===== config.mk =====
export PLATFORM = ihp-sg13g2
export DESIGN_NAME = vga_capture
export DESIGN_NICKNAME = d
export VERILOG_FILES = /design/src/rtl/vga_capture.sv
export SDC_FILE = /design/constraint.sdc
export NUM_CORES = 1
export LEC_CHECK = 0
export BUFFER_PORTS_ARGS = -buffer_cell sg13g2_buf_2
export CAP_MARGIN = 0
export CORE_AREA = 18 18 173 253
export CTS_CLUSTER_DIAMETER = 200
export CTS_CLUSTER_SIZE = 4
export DETAILED_ROUTE_END_ITERATION = 16
export DIE_AREA = 0 0 191 271
export SLEW_MARGIN = 25
export SYNTH_ARGS = -nofsm -noshare
export SYNTH_HDL_FRONTEND = slang
export SYNTH_SLANG_ARGS = --single-unit

===== constraint.sdc =====
create_clock -name CLOCK_50 -period 2 [get_ports CLOCK_50]
set_input_delay 0.2 -clock CLOCK_50 [delete_from_list [all_inputs] [get_ports CLOCK_50]]
set_output_delay 0.2 -clock CLOCK_50 [all_outputs]
set_load 0.01 [all_outputs]

===== src/rtl/vga_capture.sv =====
// vga_capture: sink end of the VGA-style pixel interface. Measures sync timing,
// checks the active geometry and streams each active pixel into a framebuffer write port.
module vga_capture #(
    parameter int H_ACTIVE = 200,
    parameter int V_ACTIVE = 600,
    parameter int ADDR_W   = 17
) (
    input  logic              CLOCK_50,
    input  logic              RESET,
    input  logic              pix_en,
    input  logic              vid_hs,
    input  logic              vid_vs,
    input  logic              vid_blank_n,
    input  logic [7:0]        vid_r,
    input  logic [7:0]        vid_g,
    input  logic [7:0]        vid_b,
    input  logic              enable,
    output logic              fb_we,
    output logic [ADDR_W-1:0] fb_addr,
    output logic [23:0]       fb_wdata,
    output logic              frame_done,
    output logic              err,
    output logic              locked,
    output logic [9:0]        h_total,
    output logic [9:0]        v_total
);
    localparam int XW = $clog2(H_ACTIVE + 1);
    localparam int LW = $clog2(V_ACTIVE + 1);
    localparam logic [XW-1:0] X_FULL  = XW'(H_ACTIVE);
    localparam logic [LW-1:0] L_FULL  = LW'(V_ACTIVE);
    localparam logic [9:0]    CNT_MAX = 10'd1023;

    typedef enum logic [0:0] {SEEK = 1'b0, CAPTURE = 1'b1} state_t;

    state_t            state_q, state_d;
    logic              hs_prev_q, hs_prev_d, vs_prev_q, vs_prev_d;
    logic [9:0]        hcnt_q, hcnt_d, vcnt_q, vcnt_d;
    logic [9:0]        h_total_q, h_total_d, v_total_q, v_total_d;
    logic [XW-1:0]     x_q, x_d;
    logic [LW-1:0]     line_q, line_d;
    logic              line_err_q, line_err_d;
    logic [ADDR_W-1:0] wr_addr_q, wr_addr_d;
    logic              fb_we_q, fb_we_d;
    logic [ADDR_W-1:0] fb_addr_q, fb_addr_d;
    logic [23:0]       fb_wdata_q, fb_wdata_d;
    logic              frame_done_q, frame_done_d, err_q, err_d;
    logic              locked_q, locked_d, have_good_q, have_good_d;
    logic [9:0]        good_h_q, good_h_d, good_v_q, good_v_d;

    logic          hs_rise_s, vs_rise_s, in_capture_s, active_px_s, px_in_range_s, px_write_s;
    logic          line_err_px_s, hs_cap_s, hs_blank_s, hs_good_s, hs_bad_s;
    logic          vs_cap_s, frame_good_s, frame_bad_s;
    logic [XW-1:0] x_px_s;
    logic [LW-1:0] line_hs_s;
    logic [9:0]    vcnt_hs_s;

    function automatic logic [9:0] sat_inc(input logic [9:0] v);
        if (v == CNT_MAX) begin
            return v;
        end else begin
            return v + 10'd1;
        end
    endfunction

    // Within one sample the pixel is handled first, then HS, then VS.
    assign hs_rise_s     = pix_en & vid_hs & ~hs_prev_q;
    assign vs_rise_s     = pix_en & vid_vs & ~vs_prev_q;
    assign in_capture_s  = (state_q == CAPTURE);
    assign active_px_s   = pix_en & vid_blank_n & in_capture_s;
    assign px_in_range_s = (x_q < X_FULL) && (line_q < L_FULL);
    assign px_write_s    = active_px_s & px_in_range_s;
    assign line_err_px_s = line_err_q | (active_px_s & ~px_in_range_s);
    assign x_px_s        = px_write_s ? (x_q + XW'(1)) : x_q;
    assign hs_cap_s      = hs_rise_s & in_capture_s;
    assign hs_blank_s    = hs_cap_s & (x_px_s == {XW{1'b0}});
    assign hs_good_s     = hs_cap_s & (x_px_s == X_FULL) & ~line_err_px_s;
    assign hs_bad_s      = hs_cap_s & ~hs_blank_s & ~hs_good_s;
    assign line_hs_s     = hs_good_s ? (line_q + LW'(1)) : line_q;
    assign vs_cap_s      = vs_rise_s & in_capture_s & ~hs_bad_s;
    assign frame_good_s  = vs_cap_s & (line_hs_s == L_FULL);
    assign frame_bad_s   = vs_cap_s & (line_hs_s != L_FULL);
    assign vcnt_hs_s     = hs_rise_s ? sat_inc(vcnt_q) : vcnt_q;

    // State register and all other flops.
    always_ff @(posedge CLOCK_50) begin
        if (RESET) begin
            state_q      <= SEEK;
            hs_prev_q    <= 1'b0;
            vs_prev_q    <= 1'b0;
            hcnt_q       <= 10'd0;
            vcnt_q       <= 10'd0;
            h_total_q    <= 10'd0;
            v_total_q    <= 10'd0;
            x_q          <= {XW{1'b0}};
            line_q       <= {LW{1'b0}};
            line_err_q   <= 1'b0;
            wr_addr_q    <= {ADDR_W{1'b0}};
            fb_we_q      <= 1'b0;
            fb_addr_q    <= {ADDR_W{1'b0}};
            fb_wdata_q   <= 24'd0;
            frame_done_q <= 1'b0;
            err_q        <= 1'b0;
            locked_q     <= 1'b0;
            have_good_q  <= 1'b0;
            good_h_q     <= 10'd0;
            good_v_q     <= 10'd0;
        end else begin
            state_q      <= state_d;
            hs_prev_q    <= hs_prev_d;
            vs_prev_q    <= vs_prev_d;
            hcnt_q       <= hcnt_d;
            vcnt_q       <= vcnt_d;
            h_total_q    <= h_total_d;
            v_total_q    <= v_total_d;
            x_q          <= x_d;
            line_q       <= line_d;
            line_err_q   <= line_err_d;
            wr_addr_q    <= wr_addr_d;
            fb_we_q      <= fb_we_d;
            fb_addr_q    <= fb_addr_d;
            fb_wdata_q   <= fb_wdata_d;
            frame_done_q <= frame_done_d;
            err_q        <= err_d;
            locked_q     <= locked_d;
            have_good_q  <= have_good_d;
            good_h_q     <= good_h_d;
            good_v_q     <= good_v_d;
        end
    end

    // Next state: a bad line drops to SEEK; every VS edge re-decides from enable.
    always_comb begin
        state_d = state_q;
        if (vs_rise_s) begin
            if (enable) begin
                state_d = CAPTURE;
            end else begin
                state_d = SEEK;
            end
        end else if (hs_bad_s) begin
            state_d = SEEK;
        end else begin
            state_d = state_q;
        end
    end

    // Free-running timing measurement; only sample cycles change it.
    always_comb begin
        hs_prev_d = hs_prev_q;
        vs_prev_d = vs_prev_q;
        hcnt_d    = hcnt_q;
        vcnt_d    = vcnt_q;
        h_total_d = h_total_q;
        v_total_d = v_total_q;
        if (pix_en) begin
            hs_prev_d = vid_hs;
            vs_prev_d = vid_vs;
            if (hs_rise_s) begin
                h_total_d = hcnt_q;
                hcnt_d    = 10'd1;
            end else begin
                hcnt_d    = sat_inc(hcnt_q);
            end
            if (vs_rise_s) begin
                v_total_d = vcnt_hs_s;
                vcnt_d    = 10'd0;
            end else begin
                vcnt_d    = vcnt_hs_s;
            end
        end else begin
            hcnt_d = hcnt_q;
        end
    end

    // Pixel position tracking; the write address advances with every written pixel.
    always_comb begin
        x_d        = x_q;
        line_d     = line_q;
        line_err_d = line_err_q;
        wr_addr_d  = px_write_s ? (wr_addr_q + ADDR_W'(1)) : wr_addr_q;
        if (vs_rise_s) begin
            x_d        = {XW{1'b0}};
            line_d     = {LW{1'b0}};
            line_err_d = 1'b0;
            wr_addr_d  = {ADDR_W{1'b0}};
        end else if (hs_good_s || hs_bad_s) begin
            x_d        = {XW{1'b0}};
            line_d     = line_hs_s;
            line_err_d = 1'b0;
        end else if (in_capture_s) begin
            x_d        = x_px_s;
            line_err_d = line_err_px_s;
        end else begin
            x_d        = x_q;
        end
    end

    // Output comb: write port, status pulses and lock tracking.
    always_comb begin
        fb_we_d      = px_write_s;
        fb_addr_d    = fb_addr_q;
        fb_wdata_d   = fb_wdata_q;
        frame_done_d = frame_good_s;
        err_d        = hs_bad_s | frame_bad_s;
        locked_d     = locked_q;
        have_good_d  = have_good_q;
        good_h_d     = good_h_q;
        good_v_d     = good_v_q;
        if (px_write_s) begin
            fb_addr_d  = wr_addr_q;
            fb_wdata_d = {vid_r, vid_g, vid_b};
        end else begin
            fb_addr_d  = fb_addr_q;
        end
        if (err_d) begin
            locked_d    = 1'b0;
            have_good_d = 1'b0;
        end else if (frame_good_s) begin
            if (have_good_q && (h_total_d == good_h_q) && (v_total_d == good_v_q)) begin
                locked_d = 1'b1;
            end else begin
                locked_d = locked_q;
            end
            have_good_d = 1'b1;
            good_h_d    = h_total_d;
            good_v_d    = v_total_d;
        end else begin
            locked_d = locked_q;
        end
    end

    assign fb_we      = fb_we_q;
    assign fb_addr    = fb_addr_q;
    assign fb_wdata   = fb_wdata_q;
    assign frame_done = frame_done_q;
    assign err        = err_q;
    assign locked     = locked_q;
    assign h_total    = h_total_q;
    assign v_total    = v_total_q;

endmodule


==> summary.md, run 1 <==
| Metric | Value |
|---|---|
| Leak | 1.25 uW |
| Clock Tree Root | buf_8 |
| First-pass GRT wire length | 38.3 mm |
| Synth area leader | dfrbpq_1 |
| Slew Viols, Final | 0 |
| Fin Hold WS | 0.0447 ns |
| Vias in the first global route | 5985 |
| Synthesized cell area | 13100 um^2 |
| Fillers | 2078 |
| Max-Cap Viols | 0 |
| Total GRT Usage | 0.0638 |
| Area Growth Syn to Fin | 31.1% |
| Die Ht | 271 um |
| Synth Area per Inst | 17.1 um^2 |
| CTS clock-pin slew for the worst setup and hold paths | 0.03 ns |
| Setup violations, final | 0 |
| Total CTS buffers | 49 |
| Clock sink total | 145 |
| Share of Yosys cell area claimed by the top area cell type | 0.542 |
| Failing checks | max-fanout violations |
| Antenna Violating Nets Remaining | 0 |
| Diodes inserted | 0 |
| Final wirelength | 24.3 mm |
| Relative slew slack | 0.855 |
| Drt wl/cell | 21.8 um |
| DR WL Metal3 | 9.63 mm |
| Pins over their fanout limit | 1 |
| Initial antenna violation count | 0 |
| CP peak stage delay | 0.25 ns |
| Tap cells | 0 |
| Worst Tran Pin Value | 0.364 ns |
| Worst Slack Setup Final | 0.129 ns |
| Synth cell count leaders | dfrbpq_1 (145), nand2_1 (120), nor2_1 (87) |
| Crit-path slowest cell | mux2_2 |
| Nets | 1133 |
| DP Wirelength | 18.0 mm |
| Clock buffer depth | 3 |
| DIE AREA | 51800 um^2 |
| Dpl cells | 1019 |
| Hold WC Path Type | input pin to flip-flop |
| Final core area utilization | 0.482 |
| Crit end category | flip-flop |
| Most used cell, CP | mux2_1 |
| Netlist cell types | 31 |
| Synth Warn # | 1 |
| Reg2Reg Setup Slack | 0.13 ns |
| Metal4 wire len | 626 um |
| Top FF cell, synth | dfrbpq_1 |
| Initial drt markers | 263 |
| Layout Cells excl Fill | 1115 |
| # port buffers | 95 |
| GRT Residual Overflow | 0 |
| Vias | 5891 |
| Setup Skew | 0.00795 ns |
| Post-synthesis register bit count | 145 |
| Final hold violation count | 0 |
| Startpoint type of the worst setup path | flip-flop |
| H-tree levels | 5 |
| Dpl ws | -0.0259 ns |
| Final critical-path required period | 1.87 ns |
| Drt drc | 0 |
| Share of layout cells above drive strength 1 | 0.144 |
| Maximum clock frequency | 0.534 GHz |
| Most frequent cell after synthesis | dfrbpq_1 |
| Status | complete, but fails checks |
| Width of the die | 191 um |
| Initial core utilization | 0.368 |
| FP Rows | 61 |
| Routed Metal2 length | 14.0 mm |
| Seq/Total Area, Yosys | 0.542 |
| Core area | 35600 um^2 |
| Gp weighted congestion | 0.464 |
| Gate Count Post-Synth | 766 |
| Setup CP Type | flip-flop to flip-flop |
| First-pass DRT Iterations | 5 |
| Fin crit share | 0.936 |
| Worst EP required | 2.25 ns |
| Pwr Density | 443 nW/um^2 |
| IO Count | 96 |
| Crit-path max FO | 7 |
| CTS tree | built |
| Clock latency on the worst-skew pair | 0.37 ns |
| Worst VDD drop | 7.80 mV |
| Largest net degree at the start of global routing | 17 |
| Critical path cell sequence | a21oi_1, o21ai_1, a221oi_1, mux2_2, nor4_2, mux2_1, nand3_1, buf_8, buf_2, mux2_1 |
| Vias per cell | 5.28 |
| Top cells by area, synth | dfrbpq_1 (54%), nand2_1 (6.6%), mux2_1 (5.3%) |
| Arrival @ worst endpoint | 2.12 ns |
state kept, by name, indices dropped and copies added, names as in the netlist, 8 cells and up:
signal     cells
vcnt_q        10
fb_wdata      24
good_v_q      10
good_h_q      10
h_total       10
v_total       10
fb_addr       17
wr_addr_q     17
hcnt_q        10
line_q        10
x_q            8
worst max-delay path, delay by kind of cell (launching register included):
kind / cells / cell delay (ns)
AOI/OAI and AO/OA: 3 / 0.47
and+or+nand+nor: 2 / 0.25
buffers and inverters: 2 / 0.21
muxes: 3 / 0.63
DFF: 1 / 0.20
metrics by stage:
stage          power [uW]  area, um^2  TNS (ns)
2_1_floorplan        4100       14100         0
6_report             7600       17200         0
5_1_grt              7830       17200   -0.0264
3_5_place_dp         4160       15100    -0.183
4_1_cts              7650       17100         0
3_3_place_gp         4160       15100  -0.00926
area by class of cell:
cell class              count  area (um^2)  share of cell area
clock buffers              49         1500              0.0876
clock inverters            15         81.6             0.00475
inverters                  25          138             0.00803
multi-input cells         542         5430               0.316
flip-flops and latches    145         7100               0.414
tie cells                 145         1050              0.0613
repair buffers            194         1860               0.108
worst paths after layout:
check / from / end / depth (start not counted)
max: line_q[3]$_SDFFE_PP0P_ / good_h_q[3]$_SDFFE_PP0P_ / 10
min: vid_hs / hs_prev_q$_SDFFE_PP0P_ / 3
max reg2reg: line_q[3]$_SDFFE_PP0P_ / good_h_q[3]$_SDFFE_PP0P_ / 10
min reg2reg: fb_addr[5]$_SDFFE_PP0P_ / fb_addr[5]$_SDFFE_PP0P_ / 2
placed cells by master (no fill, tap or decap), drive strengths merged:
cell / count
and3: 7
a21oi: 64
dfrbpq: 145
nor4: 9
tiehi: 145
or2: 3
a22oi: 6
nor2b: 30
mux2: 38
inv: 40
nor2: 87
o21ai: 23
a221oi: 6
and4: 7
nand2b: 11
nand4: 17
nand2: 120
nor3: 9
xor2: 38
nand3: 21
or3: 5
a21o: 4
dlygate4sd3: 25
nand3b: 4
and2: 14
xnor2: 19
buf: 218
repair_timing:
item / CTS / global route
hold buffers: 24 / 1
gates resized for setup: 0 / 10
hold endpoints to repair: 24 / 1
setup endpoints to repair: 0 / 19
setup buffers: 0 / 7
kinds of logic after synthesis:
| logic type | Yosys count | synth area share |
|---|---|---|
| mux | 38 | 0.0526 |
| flops | 145 | 0.542 |
| xor+xnor | 57 | 0.0632 |
| other cells | 1 | 0.000554 |
| buf+inv | 78 | 0.0436 |
| compound gates | 103 | 0.0757 |
| simple gates | 344 | 0.222 |
per-layer routing:
| metal | GRT usage | vias up | part of all wire |
|---|---|---|---|
| Metal4 | 0.000856 | 0 | 0.026 |
| Metal5 | 0 | - | 0 |
| Metal3 | 0.0900 | 106 | 0.40 |
| Metal2 | 0.174 | 2575 | 0.58 |
| Metal1 | - | 3210 | - |
report_power, final:
part / total (uW) / internal, uW / switching (uW)
combinational: 205 / 84.5 / 120
sequential: 3960 / 3950 / 9.84
clock: 3440 / 2390 / 1040
(Power assumes the default switching activity.)
==> inputs of run 2 (changes only) <==
--- a/config.mk
+++ b/config.mk
@@ -7,11 +7,15 @@
 export LEC_CHECK = 0
 export BUFFER_PORTS_ARGS = -buffer_cell sg13g2_buf_2
 export CAP_MARGIN = 0
-export CORE_AREA = 18 18 173 253
+export CELL_PAD_IN_SITES_DETAIL_PLACEMENT = 1
+export CELL_PAD_IN_SITES_GLOBAL_PLACEMENT = 2
+export CORE_AREA = 18 18 177 259
 export CTS_CLUSTER_DIAMETER = 200
 export CTS_CLUSTER_SIZE = 4
 export DETAILED_ROUTE_END_ITERATION = 16
-export DIE_AREA = 0 0 191 271
+export DIE_AREA = 0 0 195 277
+export PLACE_DENSITY_LB_ADDON = 0.1
+export SETUP_SLACK_MARGIN = 0.1
 export SLEW_MARGIN = 25
 export SYNTH_ARGS = -nofsm -noshare
 export SYNTH_HDL_FRONTEND = slang
==> run 2 against run 1 <==
  * Combinational power rose by 2%
  * Sequential power barely moved
  * Setup slack improved by 0.081 ns
  * Critical endpoint unchanged
  * Largest cell class unchanged
  * Highest routed layer unchanged
  * Via count grew 0.14%
  * Routed wire length increased by 9.7%
  * Non-clock buffer count up 20
  * Power is 0.21% higher
  * Sequential share of layout area shrank 0.50 points
  * The run still ends with max-fanout violations unresolved
  * Flip-flop and latch count is the same
==> summary.md, run 2 (synthesis results as in run 1) <==
| Metric | Value |
|---|---|
| Status | complete, but fails checks (unchanged) |
| Failing checks | max-fanout violations (unchanged) |
| Pwr Density | 438 nW/um^2 (was 443 nW/um^2) |
| DIE AREA | 54000 um^2 (was 51800 um^2) |
| RSZ-0062 raised after global routing | true |
| Width of the die | 195 um (was 191 um) |
| # port buffers | 95 (unchanged) |
| Arrival @ worst endpoint | 2.04 ns (was 2.12 ns) |
| Crit-path max FO | 5 (was 7) |
| Final hold violation count | 0 (unchanged) |
| Setup violations, final | 0 (unchanged) |
| Fin Hold WS | 0.0300 ns (was 0.0447 ns) |
| Initial drt markers | 242 (was 263) |
| FP Rows | 63 (was 61) |
| Origin of the worst min-delay path | enable (was vid_hs) |
| Final critical-path required period | 1.79 ns (was 1.87 ns) |
| RR Startpoint | x_q[4]$_SDFFE_PP0P_ (was line_q[3]$_SDFFE_PP0P_) |
| Die Ht | 277 um (was 271 um) |
| Fin crit share | 0.895 (was 0.936) |
| Antenna Violating Nets Remaining | 0 (unchanged) |
| Slew Viols, Final | 0 (unchanged) |
| Vias | 5899 (was 5891) |
| Total CTS buffers | 49 (unchanged) |
| Max reg flops | 24 (unchanged) |
| Hold WC Path Type | input pin to flip-flop (unchanged) |
| Worst VDD drop | 6.83 mV (was 7.80 mV) |
| Nets | 1153 (was 1133) |
| Total GRT Usage | 0.0665 (was 0.0638) |
| Clock sink total | 145 (unchanged) |
| Tap cells | 0 (unchanged) |
| Vias in the first global route | 6360 (was 5985) |
| Setup CP Type | flip-flop to flip-flop (unchanged) |
| Worst Tran Pin Value | 0.262 ns (was 0.364 ns) |
| Gp weighted congestion | 0.505 (was 0.464) |
| CTS tree | built (unchanged) |
| Critical Path Source | x_q[4]$_SDFFE_PP0P_ (was line_q[3]$_SDFFE_PP0P_) |
| Final core area utilization | 0.461 (was 0.482) |
| H-tree levels | 5 (unchanged) |
| Worst EP required | 2.25 ns (about the same) |
| IO Count | 96 (unchanged) |
| Diodes inserted | 0 (unchanged) |
| Area Growth Syn to Fin | 32.8% (was 31.1%) |
| Share of layout cells above drive strength 1 | 0.156 (was 0.144) |
| Vias per cell | 5.20 (was 5.28) |
| Most common cell after layout, fill and taps aside | tiehi |
| Pins over their fanout limit | 1 (unchanged) |
| Final wirelength | 26.7 mm (was 24.3 mm) |
| Setup tns final | 0 ns (unchanged) |
| Maximum clock frequency | 0.559 GHz (was 0.534 GHz) |
| Crit end category | flip-flop (unchanged) |
| Core area | 37700 um^2 (was 35600 um^2) |
| Clock Tree Root | buf_8 (unchanged) |
| Relative slew slack | 0.895 (was 0.855) |
| Startpoint type of the worst setup path | flip-flop (unchanged) |
| Setup Skew | 0.00581 ns (was 0.00795 ns) |
| Drt drc | 0 (unchanged) |
| Dpl cells | 1027 (was 1019) |
| Initial core utilization | 0.347 (was 0.368) |
| First-pass GRT wire length | 41.7 mm (was 38.3 mm) |
| Layout Cells excl Fill | 1135 (was 1115) |
| Leak | 1.27 uW (was 1.25 uW) |
| Max-Cap Viols | 0 (unchanged) |
| Clock buffer depth | 3 (unchanged) |
| DP Wirelength | 20.4 mm (was 18.0 mm) |
| First-pass DRT Iterations | 4 (was 5) |
| GRT Residual Overflow | 0 (unchanged) |
| Largest net degree at the start of global routing | 17 (unchanged) |
| CTS clock-pin slew for the worst setup and hold paths | 0.03 ns (about the same) |
| Initial antenna violation count | 0 (unchanged) |
| Drt wl/cell | 23.5 um (was 21.8 um) |
| Most frequent cells in the layout | tiehi (145), dfrbpq_1 (141), nand2_1 (120) (was dfrbpq_1 (145), tiehi (145), nand2_1 (120)) |
| Clock latency on the worst-skew pair | 0.37 ns (about the same) |
## run 2: changes by cell type in the layout (fill, tap and decap cells not counted), sizes merged
cell,change
buf,+20
## run 2: repair_timing
action | in CTS | in global routing
setup endpoints to repair | 2 | 33
pin swaps | 0 | 15
hold buffers | 25 | 0
endpoints found under the hold margin | 25 | 0
setup buffers | 0 | 19
resized for setup | 1 | 18
## run 2: stage by stage
stage | power (uW) | area (um^2) | setup WS, ns
2_1_floorplan | 4100 | 14100 | 0.128
3_3_place_gp | 4170 | 15200 | 0.0104
3_5_place_dp | 4170 | 15200 | 0.0434
4_1_cts | 7680 | 17200 | 0.105
5_1_grt | 7860 | 17400 | 0.0254
6_report | 7620 | 17400 | 0.210
## run 2: report_power, final
| part | switching [uW] | total [uW] | internal [uW] |
|---|---|---|---|
| clock | 1050 | 3450 | 2390 |
| sequential | 10.4 | 3960 | 3950 |
| combinational | 123 | 210 | 86.7 |
## run 2: final cells by class
cell class                 instances  area, um^2
tie                              145        1050
timing repair buffer             214        2070
clock buffer                      49        1500
inverter                          25         138
clock inverter                    15        81.6
fill                            2600       20300
multi-input combinational        542        5440
sequential                       145        7110
## run 2: layer usage
layer / track usage / routed length (um)
Metal5: 0 / 0
Metal2: 0.184 / 16100
Metal3: 0.0928 / 10300
Metal4: 0 / 315
## run 2: path summary, 6_finish.rpt
| check | endpoint | slack, ns | depth (start not counted) |
|---|---|---|---|
| setup / recovery | good_h_q[3]$_SDFFE_PP0P_ | 0.21 | 9 |
| hold / removal | in_capture_s$_SDFFE_PP0P_ | 0.03 | 3 |
| setup reg to reg | good_h_q[3]$_SDFFE_PP0P_ | 0.21 | 9 |
| hold reg to reg | fb_addr[11]$_SDFFE_PP0P_ | 0.29 | 2 |
## run 2: critical path: stages (launching register included)
cell and delay (ns):
dfrbpq_2 0.20, or3_2 0.23, a221oi_1 0.22, mux2_1 0.23, nor4_2 0.18, mux2_1 0.21
nand3_1 0.06, buf_8 0.09, buf_4 0.10, mux2_1 0.16
==> inputs of run 3 (changes only) <==
--- a/config.mk
+++ b/config.mk
@@ -15,8 +15,9 @@
 export DETAILED_ROUTE_END_ITERATION = 16
 export DIE_AREA = 0 0 195 277
 export PLACE_DENSITY_LB_ADDON = 0.1
+export RECOVER_POWER = 50
 export SETUP_SLACK_MARGIN = 0.1
-export SLEW_MARGIN = 25
+export SLEW_MARGIN = 0
 export SYNTH_ARGS = -nofsm -noshare
 export SYNTH_HDL_FRONTEND = slang
 export SYNTH_SLANG_ARGS = --single-unit
==> run 3 against run 2 <==
  * The run still ends with max-fanout violations unresolved
  * Sequential share of layout area increased by 0.35 points
  * Register-to-register slack got worse by 0.02 ns
  * Utilization down 0.39 points
  * Non-clock buffer count unchanged
  * Flip-flop and latch count is the same
==> summary.md, run 3 (synthesis results as in run 1) <==
| Metric | Value |
|---|---|
| Setup Skew | 0.00574 ns (was 0.00581 ns) |
| CTS tree | built (unchanged) |
| Register area | 7110 um^2 (unchanged) |
| Relative slew slack | 0.896 (was 0.895) |
| Reg2Reg Setup Slack | 0.19 ns (was 0.21 ns) |
| Critical Path Sink | good_v_q[7]$_SDFFE_PP0P_ (was good_h_q[3]$_SDFFE_PP0P_) |
| Dpl cell area | 15200 um^2 (unchanged) |
| Hold WC Path Type | input pin to flip-flop (unchanged) |
| Drt drc | 0 (unchanged) |
| # port buffers | 95 (unchanged) |
| GRT busiest layer | Metal2 (unchanged) |
| Failing checks | max-fanout violations (unchanged) |
| Share of layout cells above drive strength 1 | 0.0934 (was 0.156) |
| Overall power | 7610 uW (was 7620 uW) |
| Status | complete, but fails checks (unchanged) |
| Crit path max-delay family | compound AO/OA/AOI/OAI gates (was multiplexers) |
| Setup tns final | 0 ns (unchanged) |
| Final hold violation count | 0 (unchanged) |
| Arrival @ worst endpoint | 2.06 ns (was 2.04 ns) |
| Slew Viols, Final | 0 (unchanged) |
| Hold path depth | 3 (unchanged) |
| Pins over their fanout limit | 1 (unchanged) |
| Most frequent cells in the layout | tiehi (145), buf_1 (144), dfrbpq_1 (141) (was tiehi (145), dfrbpq_1 (141), nand2_1 (120)) |
| Setup violations, final | 0 (unchanged) |
| Fillers | 2623 (was 2600) |
| RR Startpoint | line_q[5]$_SDFFE_PP0P_ (was x_q[4]$_SDFFE_PP0P_) |
| Vias in the first global route | 6360 (unchanged) |
| Startpoint type of the worst setup path | flip-flop (unchanged) |
| CP bufs+invs | 3 (was 2) |
| Layout Cells excl Fill | 1135 (unchanged) |
| Gp weighted congestion | 0.505 (unchanged) |
| Crit end category | flip-flop (unchanged) |
| RSZ-0062 raised after global routing | true (unchanged) |
| Worst EP required | 2.25 ns (about the same) |
| Max reg flops | 24 (unchanged) |
| First-pass DRT Iterations | 4 (unchanged) |
| Initial antenna violation count | 0 (unchanged) |
| Clock sink total | 145 (unchanged) |
| Die Ht | 277 um (unchanged) |
| Multi-input logic area | 5440 um^2 (about the same) |
| Final wirelength | 26.5 mm (was 26.7 mm) |
| Crit-path max FO | 8 (was 5) |
| Total CTS buffers | 49 (unchanged) |
| GRT Metal4 Usage | 0 (unchanged) |
| Initial core utilization | 0.347 (unchanged) |
| Metal3 usage | 0.0928 (unchanged) |
| CP peak stage delay | 0.23 ns (about the same) |
| Diodes inserted | 0 (unchanged) |
| H-tree levels | 5 (unchanged) |
| Critical Path Source | line_q[5]$_SDFFE_PP0P_ (was x_q[4]$_SDFFE_PP0P_) |
| Routing usage on Metal2 | 0.184 (unchanged) |
| Total GRT Usage | 0.0665 (unchanged) |
| Clock latency on the worst-skew pair | 0.37 ns (about the same) |
| Clock Tree Root | buf_8 (unchanged) |
| Width of the die | 195 um (unchanged) |
| Critical path cell sequence | a21oi_1, o21ai_1, a221oi_1, buf_1, mux2_1, a21oi_1, a22oi_1, nand3_1, buf_8, buf_8, mux2_1 (was or3_2, a221oi_1, mux2_1, nor4_2, mux2_1, nand3_1, buf_8, buf_4, mux2_1) |
| Design Area, Final | 17300 um^2 (was 17400 um^2) |
| Maximum clock frequency | 0.552 GHz (was 0.559 GHz) |
| Pwr Density | 441 nW/um^2 (was 438 nW/um^2) |
| Tap cells | 0 (unchanged) |
| Max-Cap Viols | 0 (unchanged) |
| DP Wirelength | 20.4 mm (unchanged) |
| DIE AREA | 54000 um^2 (unchanged) |
| Initial drt markers | 237 (was 242) |
| Final critical-path required period | 1.81 ns (was 1.79 ns) |
| IO Count | 96 (unchanged) |
| GRT Residual Overflow | 0 (unchanged) |
| CTS clock-pin slew for the worst setup and hold paths | 0.03 ns (about the same) |
| Leak | 1.27 uW (about the same) |
| First-pass GRT wire length | 41.7 mm (unchanged) |
| Crit-path slowest cell | a221oi_1 (was or3_2) |
| Core area | 37700 um^2 (unchanged) |
| RR Endpoint | good_v_q[7]$_SDFFE_PP0P_ (was good_h_q[3]$_SDFFE_PP0P_) |
| Antenna Violating Nets Remaining | 0 (unchanged) |
| Dpl cells | 1027 (unchanged) |
| Vias | 5884 (was 5899) |
| R2r worst-path depth | 11 (was 9) |
| Drt wl/cell | 23.4 um (was 23.5 um) |
| Vias per cell | 5.18 (was 5.20) |
| Worst Tran Pin Value | 0.260 ns (was 0.262 ns) |
| Most common cell after layout, fill and taps aside | tiehi (unchanged) |
| Setup CP Type | flip-flop to flip-flop (unchanged) |
| Largest net degree at the start of global routing | 17 (unchanged) |
| WP depth | 11 (was 9) |
| Worst VDD drop | 6.81 mV (was 6.83 mV) |
| Fin crit share | 0.906 (was 0.895) |
| FP Rows | 63 (unchanged) |
| Area Growth Syn to Fin | 31.7% (was 32.8%) |
| Clock buffer depth | 3 (unchanged) |
| Nets | 1153 (unchanged) |
run 3: cell count changes in the layout (fill, tap and decap cells not counted):
cell / delta
a21oi_1: +1
buf_2: -69
a21oi_2: -1
buf_8: -1
buf_1: +70
run 3: area by class of cell:
type,count,area share
Clock inverter,15,0.00473
Tie cell,145,0.0610
Multi-Input combinational cell,542,0.315
Clock buffer,49,0.0872
Sequential cell,145,0.412
Inverter,25,0.00799
Timing Repair Buffer,214,0.112
run 3: power breakdown:
group | total (uW) | switching, uW | internal, uW
sequential | 3960 | 10.3 | 3950
combinational | 206 | 122 | 83.8
clock | 3440 | 1050 | 2390
run 3: repair_timing:
| action | in CTS | in global routing |
|---|---|---|
| hold endpoints to repair | 25 | 0 |
| pin swaps | 0 | 15 |
| resized for setup | 1 | 18 |
| setup buffers | 0 | 19 |
| setup endpoints to repair | 2 | 33 |
| hold buffers | 25 | 0 |
run 3: per-layer routing:
layer | vias to the layer above | share of wire | wire [um]
Metal4 | 0 | 0.014 | 378
Metal3 | 37 | 0.39 | 10200
Metal2 | 2595 | 0.60 | 15900
Metal1 | 3252 | - | -
Metal5 | - | 0 | 0
run 3: worst min path at each step:
stage	start	end	slack, ns
global placement	fb_wdata[15]$_SDFFE_PP0P_	fb_wdata[15]$_SDFFE_PP0P_	0.29
detailed placement	fb_addr[11]$_SDFFE_PP0P_	fb_addr[11]$_SDFFE_PP0P_	0.29
CTS	enable	in_capture_s$_SDFFE_PP0P_	0.02
global route	enable	in_capture_s$_SDFFE_PP0P_	0.007
floorplan	x_q[7]$_SDFFE_PP0P_	x_q[7]$_SDFFE_PP0P_	0.28
finish	enable	in_capture_s$_SDFFE_PP0P_	0.03
run 3: worst min-delay path: stages:
cell	delay (ns)
buf_2	0.07
nand2_1	0.03
a21oi_1	0.05
run 3: metrics by stage:
stage               utilization  worst slack, ns  hold slack [ns]
floorplan                     -            0.128            0.283
global placement          0.403           0.0104            0.285
detailed placement        0.403           0.0434            0.290
CTS                       0.456            0.105           0.0153
global route              0.457           0.0254          0.00710
finish                    0.457            0.188           0.0309
